**config.mk**
```make
export PLATFORM = ihp-sg13g2
export DESIGN_NAME = scs_engine
export DESIGN_NICKNAME = d
export VERILOG_FILES = /design/src/rtl/scs_pkg.sv /design/src/rtl/scs_weight_acc.sv /design/src/rtl/scs_engine.sv
export SDC_FILE = /design/constraint.sdc
export NUM_CORES = 1
export LEC_CHECK = 0
export ABC_CLOCK_PERIOD_IN_PS = 1900
export BUFFER_PORTS_ARGS = -buffer_cell sg13g2_buf_2
export CAP_MARGIN = 20
export CELL_PAD_IN_SITES_DETAIL_PLACEMENT = 0
export CELL_PAD_IN_SITES_GLOBAL_PLACEMENT = 1
export CORE_MARGIN = 25
export CORE_UTILIZATION = 42
export DETAILED_ROUTE_END_ITERATION = 6
export PLACE_DENSITY = 0.81
export SYNTH_ARGS = -nofsm -noshare
export SYNTH_HDL_FRONTEND = slang
export SYNTH_HIERARCHICAL = 1
export SYNTH_SLANG_ARGS = --single-unit
```
**constraint.sdc**
```tcl
create_clock -name clock -period 1.9 [get_ports clock]
set_clock_uncertainty 0.05 [all_clocks]
set_input_delay 0.19 -clock clock [delete_from_list [all_inputs] [get_ports clock]]
set_output_delay 0.19 -clock clock [all_outputs]
set_load 0.02 [all_outputs]
```
**src/rtl/scs_pkg.sv**
```systemverilog
// Shared FSM encoding and derived-size helpers for the scs_engine checksum engine.
// The ST_CHECK state exists only when SCS_VERIFY_EN is defined.
package scs_pkg;

    typedef enum logic [2:0] {
        ST_IDLE  = 3'd0,
        ST_READ  = 3'd1,
        ST_DRAIN = 3'd2,
        ST_WRITE = 3'd3,
`ifdef SCS_VERIFY_EN
        ST_CHECK = 3'd4,
`endif
        ST_DONE  = 3'd5
    } scs_state_e;

    // Number of RAM words holding one checksum.
    function automatic int scs_nw(input int sum_w, input int data_w);
        return sum_w / data_w;
    endfunction

    // Weight-index counter width; at least one bit even for a single weight step.
    function automatic int scs_idx_w(input int steps);
        return (steps > 1) ? $clog2(steps) : 1;
    endfunction

endpackage

```
**src/rtl/scs_weight_acc.sv**
```systemverilog
// Shift-weighted accumulator: each enabled word is added as data << idx, where idx cycles
// 0..WEIGHT_STEPS-1. clr restarts both the sum and the weight index.
module scs_weight_acc
    import scs_pkg::*;
#(
    parameter int DATA_W       = 8,
    parameter int SUM_W        = 16,
    parameter int WEIGHT_STEPS = 4
) (
    input  logic              clock,
    input  logic              reset_n,
    input  logic              clr,
    input  logic              en,
    input  logic [DATA_W-1:0] data,
    output logic [SUM_W-1:0]  sum
);
    localparam int IDX_W = scs_idx_w(WEIGHT_STEPS);

    logic [IDX_W-1:0] widx_q, widx_d;
    logic [SUM_W-1:0] sum_q, sum_d;

    always_comb begin
        widx_d = widx_q;
        sum_d  = sum_q;
        if (clr) begin
            widx_d = '0;
            sum_d  = '0;
        end else if (en) begin
            sum_d  = sum_q + (SUM_W'(data) << widx_q);
            widx_d = (widx_q == IDX_W'(WEIGHT_STEPS - 1)) ? '0 : widx_q + 1'b1;
        end
    end

    always_ff @(posedge clock or negedge reset_n) begin
        if (!reset_n) begin
            widx_q <= '0;
            sum_q  <= '0;
        end else begin
            widx_q <= widx_d;
            sum_q  <= sum_d;
        end
    end

    assign sum = sum_q;

endmodule

```
**src/rtl/scs_engine.sv**
```systemverilog
// Weighted-checksum engine: streams a RAM window through scs_weight_acc and writes the sum back
// little-endian. Define SCS_VERIFY_EN to add verify mode (compare against the stored sum instead).
module scs_engine
    import scs_pkg::*;
#(
    parameter int DATA_W       = 8,
    parameter int ADDR_W       = 10,
    parameter int SUM_W        = 16,
    parameter int WEIGHT_STEPS = 4,
    parameter int RD_LAT       = 1
) (
    input  logic              clock,
    input  logic              reset_n,
    input  logic              start,
    input  logic [ADDR_W-1:0] base_addr,
    input  logic [ADDR_W-1:0] length,
    input  logic [ADDR_W-1:0] result_addr,
    input  logic              verify_mode,
    output logic [ADDR_W-1:0] mem_addr,
    output logic              mem_rd_en,
    input  logic [DATA_W-1:0] mem_rdata,
    output logic              mem_we,
    output logic [DATA_W-1:0] mem_wdata,
    output logic              busy,
    output logic              done,
    output logic [SUM_W-1:0]  checksum,
    output logic              mismatch
);
    localparam int NW = scs_nw(SUM_W, DATA_W);

    scs_state_e        state_q, state_d, drain_exit;
    logic [ADDR_W-1:0] cnt_q, cnt_d, addr_q, addr_d, len_q, len_d, res_q, res_d;
    logic [RD_LAT-1:0] vld_q, vld_d;
    logic [SUM_W-1:0]  csum_q, csum_d, sum;
    logic              accept, vld_out, acc_en, finishing;

    assign accept    = (state_q == ST_IDLE) && start;
    assign vld_out   = vld_q[RD_LAT-1];
    assign finishing = (state_d == ST_DONE) && (state_q != ST_DONE);
    // Only window reads are in flight during READ/DRAIN; DRAIN lets the last one land.
    assign acc_en    = vld_out && ((state_q == ST_READ) || (state_q == ST_DRAIN));

    scs_weight_acc #(
        .DATA_W      (DATA_W),
        .SUM_W       (SUM_W),
        .WEIGHT_STEPS(WEIGHT_STEPS)
    ) u_acc (
        .clock  (clock),
        .reset_n(reset_n),
        .clr    (accept),
        .en     (acc_en),
        .data   (mem_rdata),
        .sum    (sum)
    );

    always_ff @(posedge clock or negedge reset_n) begin
        if (!reset_n) state_q <= ST_IDLE;
        else          state_q <= state_d;
    end

    always_comb begin
        state_d = state_q;
        case (state_q)
            ST_IDLE:  if (start) state_d = (length == '0) ? ST_DRAIN : ST_READ;
            ST_READ:  if (cnt_q == len_q - 1'b1) state_d = ST_DRAIN;
            ST_DRAIN: if (cnt_q == ADDR_W'(RD_LAT - 1)) state_d = drain_exit;
            ST_WRITE: if (cnt_q == ADDR_W'(NW - 1)) state_d = ST_DONE;
`ifdef SCS_VERIFY_EN
            ST_CHECK: if (cnt_q == ADDR_W'(NW + RD_LAT - 1)) state_d = ST_DONE;
`endif
            ST_DONE:  state_d = ST_IDLE;
            default:  state_d = ST_IDLE;
        endcase
    end

    always_comb begin
        mem_rd_en = 1'b0;
        mem_we    = 1'b0;
        mem_wdata = '0;
        busy      = (state_q != ST_IDLE);
        done      = (state_q == ST_DONE);
        case (state_q)
            ST_READ:  mem_rd_en = 1'b1;
            ST_WRITE: begin
                mem_we    = 1'b1;
                mem_wdata = DATA_W'(sum >> (DATA_W * int'(cnt_q)));
            end
`ifdef SCS_VERIFY_EN
            ST_CHECK: mem_rd_en = (cnt_q < ADDR_W'(NW));
`endif
            default: ;
        endcase
    end

    always_comb begin
        len_d  = len_q;
        res_d  = res_q;
        addr_d = addr_q;
        cnt_d  = ((state_q == ST_IDLE) || (state_d != state_q)) ? '0 : cnt_q + 1'b1;
        vld_d  = RD_LAT'({vld_q, mem_rd_en});
        csum_d = finishing ? sum : csum_q;
        case (state_q)
            ST_IDLE: if (start) begin
                len_d  = length;
                res_d  = result_addr;
                addr_d = (length == '0) ? result_addr : base_addr;
            end
            // Preload the result address after the last read so DRAIN needs no address update.
            ST_READ:  addr_d = (state_d == ST_DRAIN) ? res_q : addr_q + 1'b1;
            ST_WRITE: if (cnt_q < ADDR_W'(NW - 1)) addr_d = addr_q + 1'b1;
`ifdef SCS_VERIFY_EN
            ST_CHECK: if (cnt_q < ADDR_W'(NW - 1)) addr_d = addr_q + 1'b1;
`endif
            default: ;
        endcase
    end

    always_ff @(posedge clock or negedge reset_n) begin
        if (!reset_n) begin
            cnt_q  <= '0;
            addr_q <= '0;
            len_q  <= '0;
            res_q  <= '0;
            vld_q  <= '0;
            csum_q <= '0;
        end else begin
            cnt_q  <= cnt_d;
            addr_q <= addr_d;
            len_q  <= len_d;
            res_q  <= res_d;
            vld_q  <= vld_d;
            csum_q <= csum_d;
        end
    end

    assign mem_addr = addr_q;
    assign checksum = csum_q;

`ifdef SCS_VERIFY_EN
    logic              verify_q, verify_d, miss_q, miss_d, mism_q, mism_d;
    logic [ADDR_W-1:0] cidx_q, cidx_d;

    assign drain_exit = verify_q ? ST_CHECK : ST_WRITE;

    // Stored words return in address order, so a running index selects the sum word to compare.
    always_comb begin
        verify_d = accept ? verify_mode : verify_q;
        miss_d   = miss_q;
        cidx_d   = cidx_q;
        mism_d   = mism_q;
        if (accept) begin
            miss_d = 1'b0;
            cidx_d = '0;
        end else if ((state_q == ST_CHECK) && vld_out) begin
            cidx_d = cidx_q + 1'b1;
            if (mem_rdata != DATA_W'(sum >> (DATA_W * int'(cidx_q)))) miss_d = 1'b1;
        end
        if (finishing) mism_d = (state_q == ST_CHECK) ? miss_d : 1'b0;
    end

    always_ff @(posedge clock or negedge reset_n) begin
        if (!reset_n) begin
            verify_q <= 1'b0;
            miss_q   <= 1'b0;
            mism_q   <= 1'b0;
            cidx_q   <= '0;
        end else begin
            verify_q <= verify_d;
            miss_q   <= miss_d;
            mism_q   <= mism_d;
            cidx_q   <= cidx_d;
        end
    end

    assign mismatch = mism_q;
`else
    assign drain_exit = ST_WRITE;
    // verify_mode has no function in this build.
    assign mismatch   = 1'b0 & verify_mode;
`endif

endmodule
```
After elaboration in Yosys (flattened, before gate mapping)
Index checks and enable logic that the tools add are counted.
Word-level totals
  flip-flop bits (word level): 78
  bits in latches: 0
  memory bits (writable): 0
  bits in read-only memories: 0
  bits of input ports: 42
  output and inout port bits: 39
  logic and storage cells: 63
  memories: 0
Cells by class
  add/subtract/negate cells: 5
  multiply operators: 0
  divide/modulo/power cells: 0
  $lt $le $gt $ge: 1
  eq/ne operators: 13
  shift-type cells: 2
  multiplexer cells: 20
  bitwise gates (word level): 0
  reduce and logical (&&, ||, !) cells: 13
Operators by type and width (count)
  10-bit two-way mux: 5
  16-bit two-way mux: 2
  10-bit one-hot mux with 3 select lines: 1
  10-bit by 1-bit adder with 10-bit output (second input constant): 2
  10-bit logical NOT: 2
  16-bit adder: 1
  8-bit by 2-bit left shift with 16-bit output: 1
  16-bit by 13-bit right shift with 8-bit output: 1
  3-bit two-way mux: 4
  3-bit one-hot mux with 4 select lines: 1
  10-bit by 1-bit equality test with 1-bit output (second input constant): 1
  10-bit equality test: 1
  10-bit by 1-bit < comparator with 1-bit output (second input constant): 1
  10-bit by 1-bit subtractor with 10-bit output (second input constant): 1
  3-bit by 2-bit equality test with 1-bit output (second input constant): 3
  2-bit two-way mux: 4
  8-bit two-way mux: 1
  3-bit equality test (second input constant): 2
  3-bit nonzero test: 2
  2-bit inequality test (second input constant): 2
  3-bit by 1-bit equality test with 1-bit output (second input constant): 1
  1-bit logical AND: 3
  3-bit logical NOT: 1
  3-bit inequality test: 1
  8 further kinds: 10

Logic depth before layout (Yosys ltp)
Gate-level depths: netlist of run 1.
  depth after elaboration: 7
  mapped depth: 12
  gate-level depth less buffers: 10

Cells and area by module
The synthesis of run 1 kept the hierarchy.
By module, submodules not included
  scs_engine: instances 1, cells each 356, area each 6220.9 sq um, sequential area each 2939.3 sq um
  scs_weight_acc: instances 1, cells each 186, area each 2730.5 sq um, sequential area each 881.8 sq um

Worst setup path before layout of run 1
Ideal clock, no wire load.
  path type: reg2reg
  start: register u_acc.widx_q[0]
  end: register u_acc.sum_q[14] (netlist: u_acc/sum[14])
  setup time: 0.126 ns
  arrival: 1.812 ns
  data required time: 1.724 ns
  path slack: -0.089 ns
  cell stages (with the launch flop): 12
  buffers on the path: 1
  clock period less this slack: 1.989 ns
  cell sequence: dfrbpq_1 buf_8 mux4_1 xnor2_1 nor3_2 and2_1 a221oi_1 or4_1 a221oi_1 o21ai_1 or3_1 a21oi_1
Between the ends
  longest elaborated chain between the ends: 4
Ends and longest elaborated chain
  start: declaration: RTL line scs_weight_acc.sv:19  | logic [IDX_W-1:0] widx_q, widx_d;
  start signal: assignment: RTL line scs_weight_acc.sv:39  | widx_q <= widx_d;
  8-bit by 2-bit left shift with 16-bit output: RTL line scs_weight_acc.sv:29  | sum_d = sum_q + (SUM_W'(data) << widx_q);
  16-bit adder: RTL line scs_weight_acc.sv:29
  16-bit two-way mux: RTL line scs_weight_acc.sv:28  | end else if (en) begin
  16-bit two-way mux: RTL line scs_weight_acc.sv:25  | if (clr) begin
  end signal: assignment: RTL line scs_weight_acc.sv:40  | sum_q <= sum_d;
  end: declaration: RTL line scs_weight_acc.sv:20  | logic [SUM_W-1:0] sum_q, sum_d;
No other way between the ends. The select of a mux whose other input is x is not followed.
A chain may end at the register's enable or synchronous reset.

Final worst setup path of run 1
  start: register u_acc.widx_q[0]
  end: register u_acc.sum_q[13] (netlist: u_acc/sum[13])
The elaborated chain is that of the path after synthesis.

==> reports/metrics.csv, run 1 <==
stage;metric;value;unit
outcome;outcome;finished with violations;
outcome;violations;fanout limit, setup timing;
cells_and_area;layout.nets;750;
cells_and_area;fillers;1194;
cells_and_area;final_cell_mix;buf_2, buf_1, dfrbpq_1;
clock_network;worstSkewPairLatency;290;ps
clock_network;postCtsHoldBufs;0;
die;num_rows;38;
route;ant_nets;0;
die;die_area;38400;um2
logic_synthesis;syn_inst;542;
cells_and_area;antenna-diode-count;0;
placed_design;io_buffers;78;
grt;overflow;0;
route;dr.pass1.iters;4;
sta;worst_pin_slew;285;ps
route;post_drt_wl_per_cell;28.3;um
critical_path;crit_start;u_acc/widx_q[0];
critical_path;critical_path_required;2010;ps
cells_and_area;final_util;52.2;%
placed_design;place_area;10000;um2
sta;drv_slew;0;
clock_network;cts_root_buffer;buf_8;
die;die_x;196;um
power_and_ir_drop;p_leak;694;nW
critical_path;cp_max_fo;7;
placed_design;post-dp-hpwl;15.7;mm
clock_network;cts_made_buffers;17;
logic_synthesis;synth_cell_type_count;39;
placed_design;gp_congestion;0.532;
logic_synthesis;avgSynthCellArea;16.5;um2
sta;timing.slew.headroom;88.6;%
cells_and_area;seq_area;3820;um2
critical_path;endpoint_kind;flop;
route;vias;4537;
clock_network;htreeDepth;4;
worst_hold_path;hold_path_class;input pin to flop;
route;drc_errors;0;
grt;track_usage;7.02;%
logic_synthesis;synth_seq_area_share;42.7;%
die;die_h;196;um
worst_hold_path;min_from;length[1];
die;pin_count;81;
sta;period_share;108;%
die;initial_utilization;42.9;%
critical_path;critPathKind;flop to flop;
cells_and_area;final_common_cell;buf_2;
grt;grt_max_degree;17;
clock_network;numClockSinks;78;
route;totalWireLength;20.1;mm
cells_and_area;design_area;10900;um2
sta;drv_fanout;1;
cells_and_area;multi_input_area;4740;um2
sta;min_period;2060;ps
clock_network;tritoncts;built;
cells_and_area;drive_gt1_share;17.9;%
clock_network;clk_pin_slew;30;ps
critical_path;worstReg2RegStart;u_acc/widx_q[0];
route;viasPerCell;6.41;
sta;setup_violations;7;
sta;max_freq;486;MHz
run;maxCapViolCount;0;
grt;grt_pass1_vias;4596;
critical_path;critPathLaunchType;flop;
logic_synthesis;syn-num-nets;584;
power_and_ir_drop;vdd_drop_max;7.24;mV
cells_and_area;syn2layout_area_growth;21.8;%
sta;hold_viol;0;
logic_synthesis;syn_area;8950;um2
clock_network;clock_path_buffers;2;
logic_synthesis;synth_flop_cell;dfrbpq_1;
grt;antenna_found_initial;0;
logic_synthesis;yosys_warnings;4;
die;taps;0;
grt;grt_pass1_wl;31.1;mm
die;core-area;20900;um2
sta;fin_ws;-159;ps
route;drt-initial-drc-count;232;
sta;rsz0062_at_grt;yes;
logic_synthesis;ys_ff_latch;78;
critical_path;worst_ep_arrival_time;2170;ps
power_and_ir_drop;power_density;786;nW/um2
path summary, 6_finish.rpt:
kind / endpoint / slack [ps] / cells past startpoint
setup / recovery: u_acc/sum[13] / -160 / 13
hold / removal: len_q[1] / 30 / 3
setup reg to reg: u_acc/sum[13] / -160 / 13
hold reg to reg: checksum[2] / 260 / 1
max in group asynchronous: checksum[3] / 1170 / 3
min in group asynchronous: u_acc/sum[15] / 70 / 1
flip-flops by register name, summed over array words and instances (netlist names):
name / flops
checksum: 16
u_acc/sum: 16
cnt_q: 10
len_q: 10
mem_addr: 10
res_q: 10
state_q: 3
u_acc/widx_q: 2
vld_out: 1
kinds of logic (layout without fill, tap and decap cells):
family	Yosys count	count (layout)	share of synthesized area (%)
other	1	1	0.0811
buffers and inverters	53	219	4.66
xor gates and xnor gates	42	42	6.81
and+or+nand+nor	186	186	18.7
muxes	58	58	12.7
AOI/OAI and AO/OA	124	124	14.3
DFF	78	78	42.7
layer usage:
layer	up-vias	share of wire (%)	routed length [um]	global-route usage, %
Metal4	4	2.2	450	0.0914
Metal1	2318	-	-	-
Metal5	-	0.085	17	0
Metal2	2105	54	10800	17.7
Metal3	110	44	8800	11.0
cell usage after synthesis (12+ instances only):
cell type  count  share of area, %
nor3_1        13               1.3
a22oi_1       22               2.7
buf_1         12              0.97
nor2_1        50               4.1
xnor2_1       28               4.5
o21ai_1       50               5.1
xor2_1        14               2.3
nand2_1       34               2.8
a21oi_1       25               2.5
mux2_1        51                10
a21o_1        17               2.4
nand3_1       17               1.7
inv_1         30               1.8
dfrbpq_1      78                43
power by group:
group / switching, mW / internal [mW] / total, mW
clock: 0.541 / 1.26 / 1.80
sequential: 0.476 / 3.17 / 3.64
combinational: 1.64 / 1.49 / 3.13
total: 2.66 / 5.92 / 8.58
critical path, cell delays in order (launching register included):
cell and delay [ps]:
dfrbpq_2 220, buf_2 110, mux4_1 290, buf_1 90
a221oi_1 190, inv_1 70, o21ai_1 140, or3_1 140
buf_1 90, o21ai_1 90, o21ai_1 120, buf_4 130
o21ai_1 90, a21oi_1 90
final cells by class:
class / instances / area share (%)
Multi-Input combinational cell: 410 / 43.5
Sequential cell: 78 / 35.0
Timing Repair Buffer: 170 / 12.9
Clock buffer: 17 / 6.87
Inverter: 30 / 1.51
Clock inverter: 2 / 0.0998
Tie cell: 1 / 0.0665
repair_timing:
action	in CTS	in global routing
setup endpoints to repair	9	32
resized for setup	8	6
hold endpoints to repair	0	0
setup buffers	2	5
pin swaps	5	12
through the flow:
stage | instances | TNS (ps) | worst slack, ps | hold WS, ps | total power [mW]
after global placement | 682 | -409 | -70.2 | 257 | 6.55
after global routing | 708 | -1700 | -281 | 16.7 | 9.08
final | 708 | -762 | -159 | 27.1 | 8.58
after floorplan | 542 | -264 | -80.4 | 236 | 5.75
after detailed placement | 682 | -966 | -158 | 259 | 6.67
after CTS | 703 | -455 | -110 | 11.4 | 8.56
(Power assumes the default switching activity.)
==> run 2: changes to the inputs <==
--- a/config.mk
+++ b/config.mk
@@ -9,9 +9,9 @@
 export BUFFER_PORTS_ARGS = -buffer_cell sg13g2_buf_2
 export CAP_MARGIN = 20
 export CELL_PAD_IN_SITES_DETAIL_PLACEMENT = 0
-export CELL_PAD_IN_SITES_GLOBAL_PLACEMENT = 1
+export CELL_PAD_IN_SITES_GLOBAL_PLACEMENT = 2
 export CORE_MARGIN = 25
-export CORE_UTILIZATION = 42
+export CORE_UTILIZATION = 35
 export DETAILED_ROUTE_END_ITERATION = 6
 export PLACE_DENSITY = 0.81
 export SYNTH_ARGS = -nofsm -noshare
==> reports/metrics.csv, run 2 (synthesis results as in run 1) <==
stage;metric;value;unit
outcome;outcome;finished with violations;
outcome;violations;fanout limit, setup timing;
critical_path;cp_common_cell;buf_1;
clock_network;cts_made_buffers;17;
die;initial_utilization;36.2;%
route;drc_errors;0;
cells_and_area;syn2layout_area_growth;24.5;%
cells_and_area;layout.nets;778;
sta;fin_ws;-84.6;ps
critical_path;reg2reg_depth;21;
cells_and_area;fillers;1499;
sta;finalSetupTns;-371;ps
critical_path;cp_max_fo;6;
grt;grt_max_degree;17;
clock_network;cts_root_buffer;buf_8;
sta;drv_slew;0;
power_and_ir_drop;vdd_drop_max;37.1;mV
die;num_rows;41;
sta;period_share;104;%
route;ant_nets;0;
clock_network;htreeDepth;4;
cells_and_area;final_cell_mix;buf_1, buf_2, dfrbpq_1;
critical_path;critPathLaunchType;flop;
sta;setup_violations;7;
placed_design;gp_congestion;0.511;
power_and_ir_drop;power.total;8.67;mW
sta;max_freq;504;MHz
placed_design;post-dp-hpwl;15.7;mm
sta;drv_fanout;1;
placed_design;io_buffers;78;
cells_and_area;antenna-diode-count;0;
die;die_area;44100;um2
critical_path;slowest_stage;dfrbpq_2;
critical_path;critPathKind;flop to flop;
route;post_drt_wl_per_cell;27.4;um
route;wl_metal3;8.92;mm
route;dr.max_layer_used;Metal4;
sta;timing.slew.headroom;87.1;%
critical_path;critical_path_required;2020;ps
placed_design;pre_cts_ws;-103;ps
critical_path;endpoint_kind;flop;
clock_network;numClockSinks;78;
critical_path;worst_ep_arrival_time;2110;ps
route;viasPerCell;6.12;
route;vias;4504;
die;taps;0;
placed_design;place_inst;689;
sta;rsz0062_at_grt;yes;
route;totalWireLength;20.2;mm
grt;antenna_found_initial;0;
route;wl_metal4;442;um
clock_network;worstSkewPairLatency;290;ps
sta;worst_pin_slew;323;ps
worst_hold_path;holdPathStages;2;
run;maxCapViolCount;0;
cells_and_area;final_common_cell;buf_1;
route;wl_metal2;10.8;mm
grt;track_usage;5.94;%
clock_network;clk_pin_slew;30;ps
critical_path;slowest_delay;230;ps
die;pin_count;81;
route;dr.pass1.iters;4;
die;die_h;210;um
clock_network;tritoncts;built;
worst_hold_path;hold_path_class;input pin to flop;
grt;grt_pass1_vias;4613;
route;drt-initial-drc-count;263;
die;core-area;24700;um2
grt;overflow;0;
clock_network;clock_path_buffers;2;
sta;hold_viol;0;
critical_path;crit_chain;mux2_1 > buf_1 > buf_1 > buf_1 > buf_1 > buf_1 > buf_1 > buf_1 > buf_1 > buf_1 > buf_1 > buf_1 > buf_1 > buf_1 > buf_1 > xnor2_1 > nor2_1 > a21oi_1 > nand2_1 > xor2_1 > nor2_1;
sta;min_period;1980;ps
grt;grt_pass1_wl;30.7;mm
die;die_x;210;um
cells_and_area;stdcell_count;736;
power_and_ir_drop;p_leak;912;nW
cells_and_area;drive_gt1_share;17.9;%
power_and_ir_drop;power_density;777;nW/um2
## run 2: changes by cell type in the layout (fill, tap and decap cells not counted), moves of 2 or more
cell,before,now
nand2_1,34,32
nor2_1,50,48
dlygate4sd3_1,0,2
nand2_2,1,3
buf_1,78,100
a21oi_1,22,24
nor2_2,1,3
buf_2,90,93
a21oi_2,3,1
## run 2: area by class of cell
type	instances	area, um2	area share [%]
clock buffer	17	749	6.72
timing repair buffer	198	1650	14.8
multi-input combinational	410	4740	42.5
clock inverter	2	10.9	0.0976
inverter	30	163	1.46
sequential	78	3820	34.3
tie	1	7.26	0.0651
## run 2: final timing paths
check	startpoint	endpoint	slack, ps
worst min register to register	checksum[3]	checksum[3]	270
worst max-delay path	u_acc/widx_q[0]	u_acc/sum[2]	-80
worst max register to register	u_acc/widx_q[0]	u_acc/sum[2]	-80
worst min-delay path	length[5]	len_q[5]	50
min in group asynchronous	reset_n	mem_addr[7]	110
max in group asynchronous	reset_n	u_acc/sum[5]	1230
## run 2: through the flow
| step | area [um2] | utilization (%) | hold slack [ps] |
|---|---|---|---|
| 2_1_floorplan | 8950 | - | 236 |
| 3_3_place_gp | 10100 | 40.9 | 260 |
| 3_5_place_dp | 10100 | 40.9 | 262 |
| 4_1_cts | 10900 | 44.1 | 4.29 |
| 5_1_grt | 11100 | 45.1 | 21.3 |
| 6_report | 11100 | 45.1 | 46.8 |
## run 2: metal layers
metal / global-route usage (%) / vias up
Metal3: 9.82 / 77
Metal4: 0.0587 / 0
Metal2: 14.3 / 2053
Metal1: - / 2374
Metal5: 0 / -
## run 2: worst max-delay path, delay by kind of cell, from the launching register on
kind,cells,cell delay [ps]
compound gates,1,70
flops,1,230
simple gates,3,170
mux,1,200
buf+inv,14,960
xor+xnor,2,180
## run 2: power breakdown
group | internal (mW) | total, mW | switching [mW]
Sequential | 3.17 | 3.64 | 0.470
Clock | 1.26 | 1.79 | 0.524
Combinational | 1.59 | 3.24 | 1.65
Total | 6.02 | 8.67 | 2.65
## run 2: repair_timing
action                                  4_1_cts  5_1_grt
gates resized for setup                       4       14
setup buffers                                 2       25
endpoints found under the setup margin       15       28
hold buffers                                  1        1
pin swaps                                     8       13
endpoints found under the hold margin         1        1
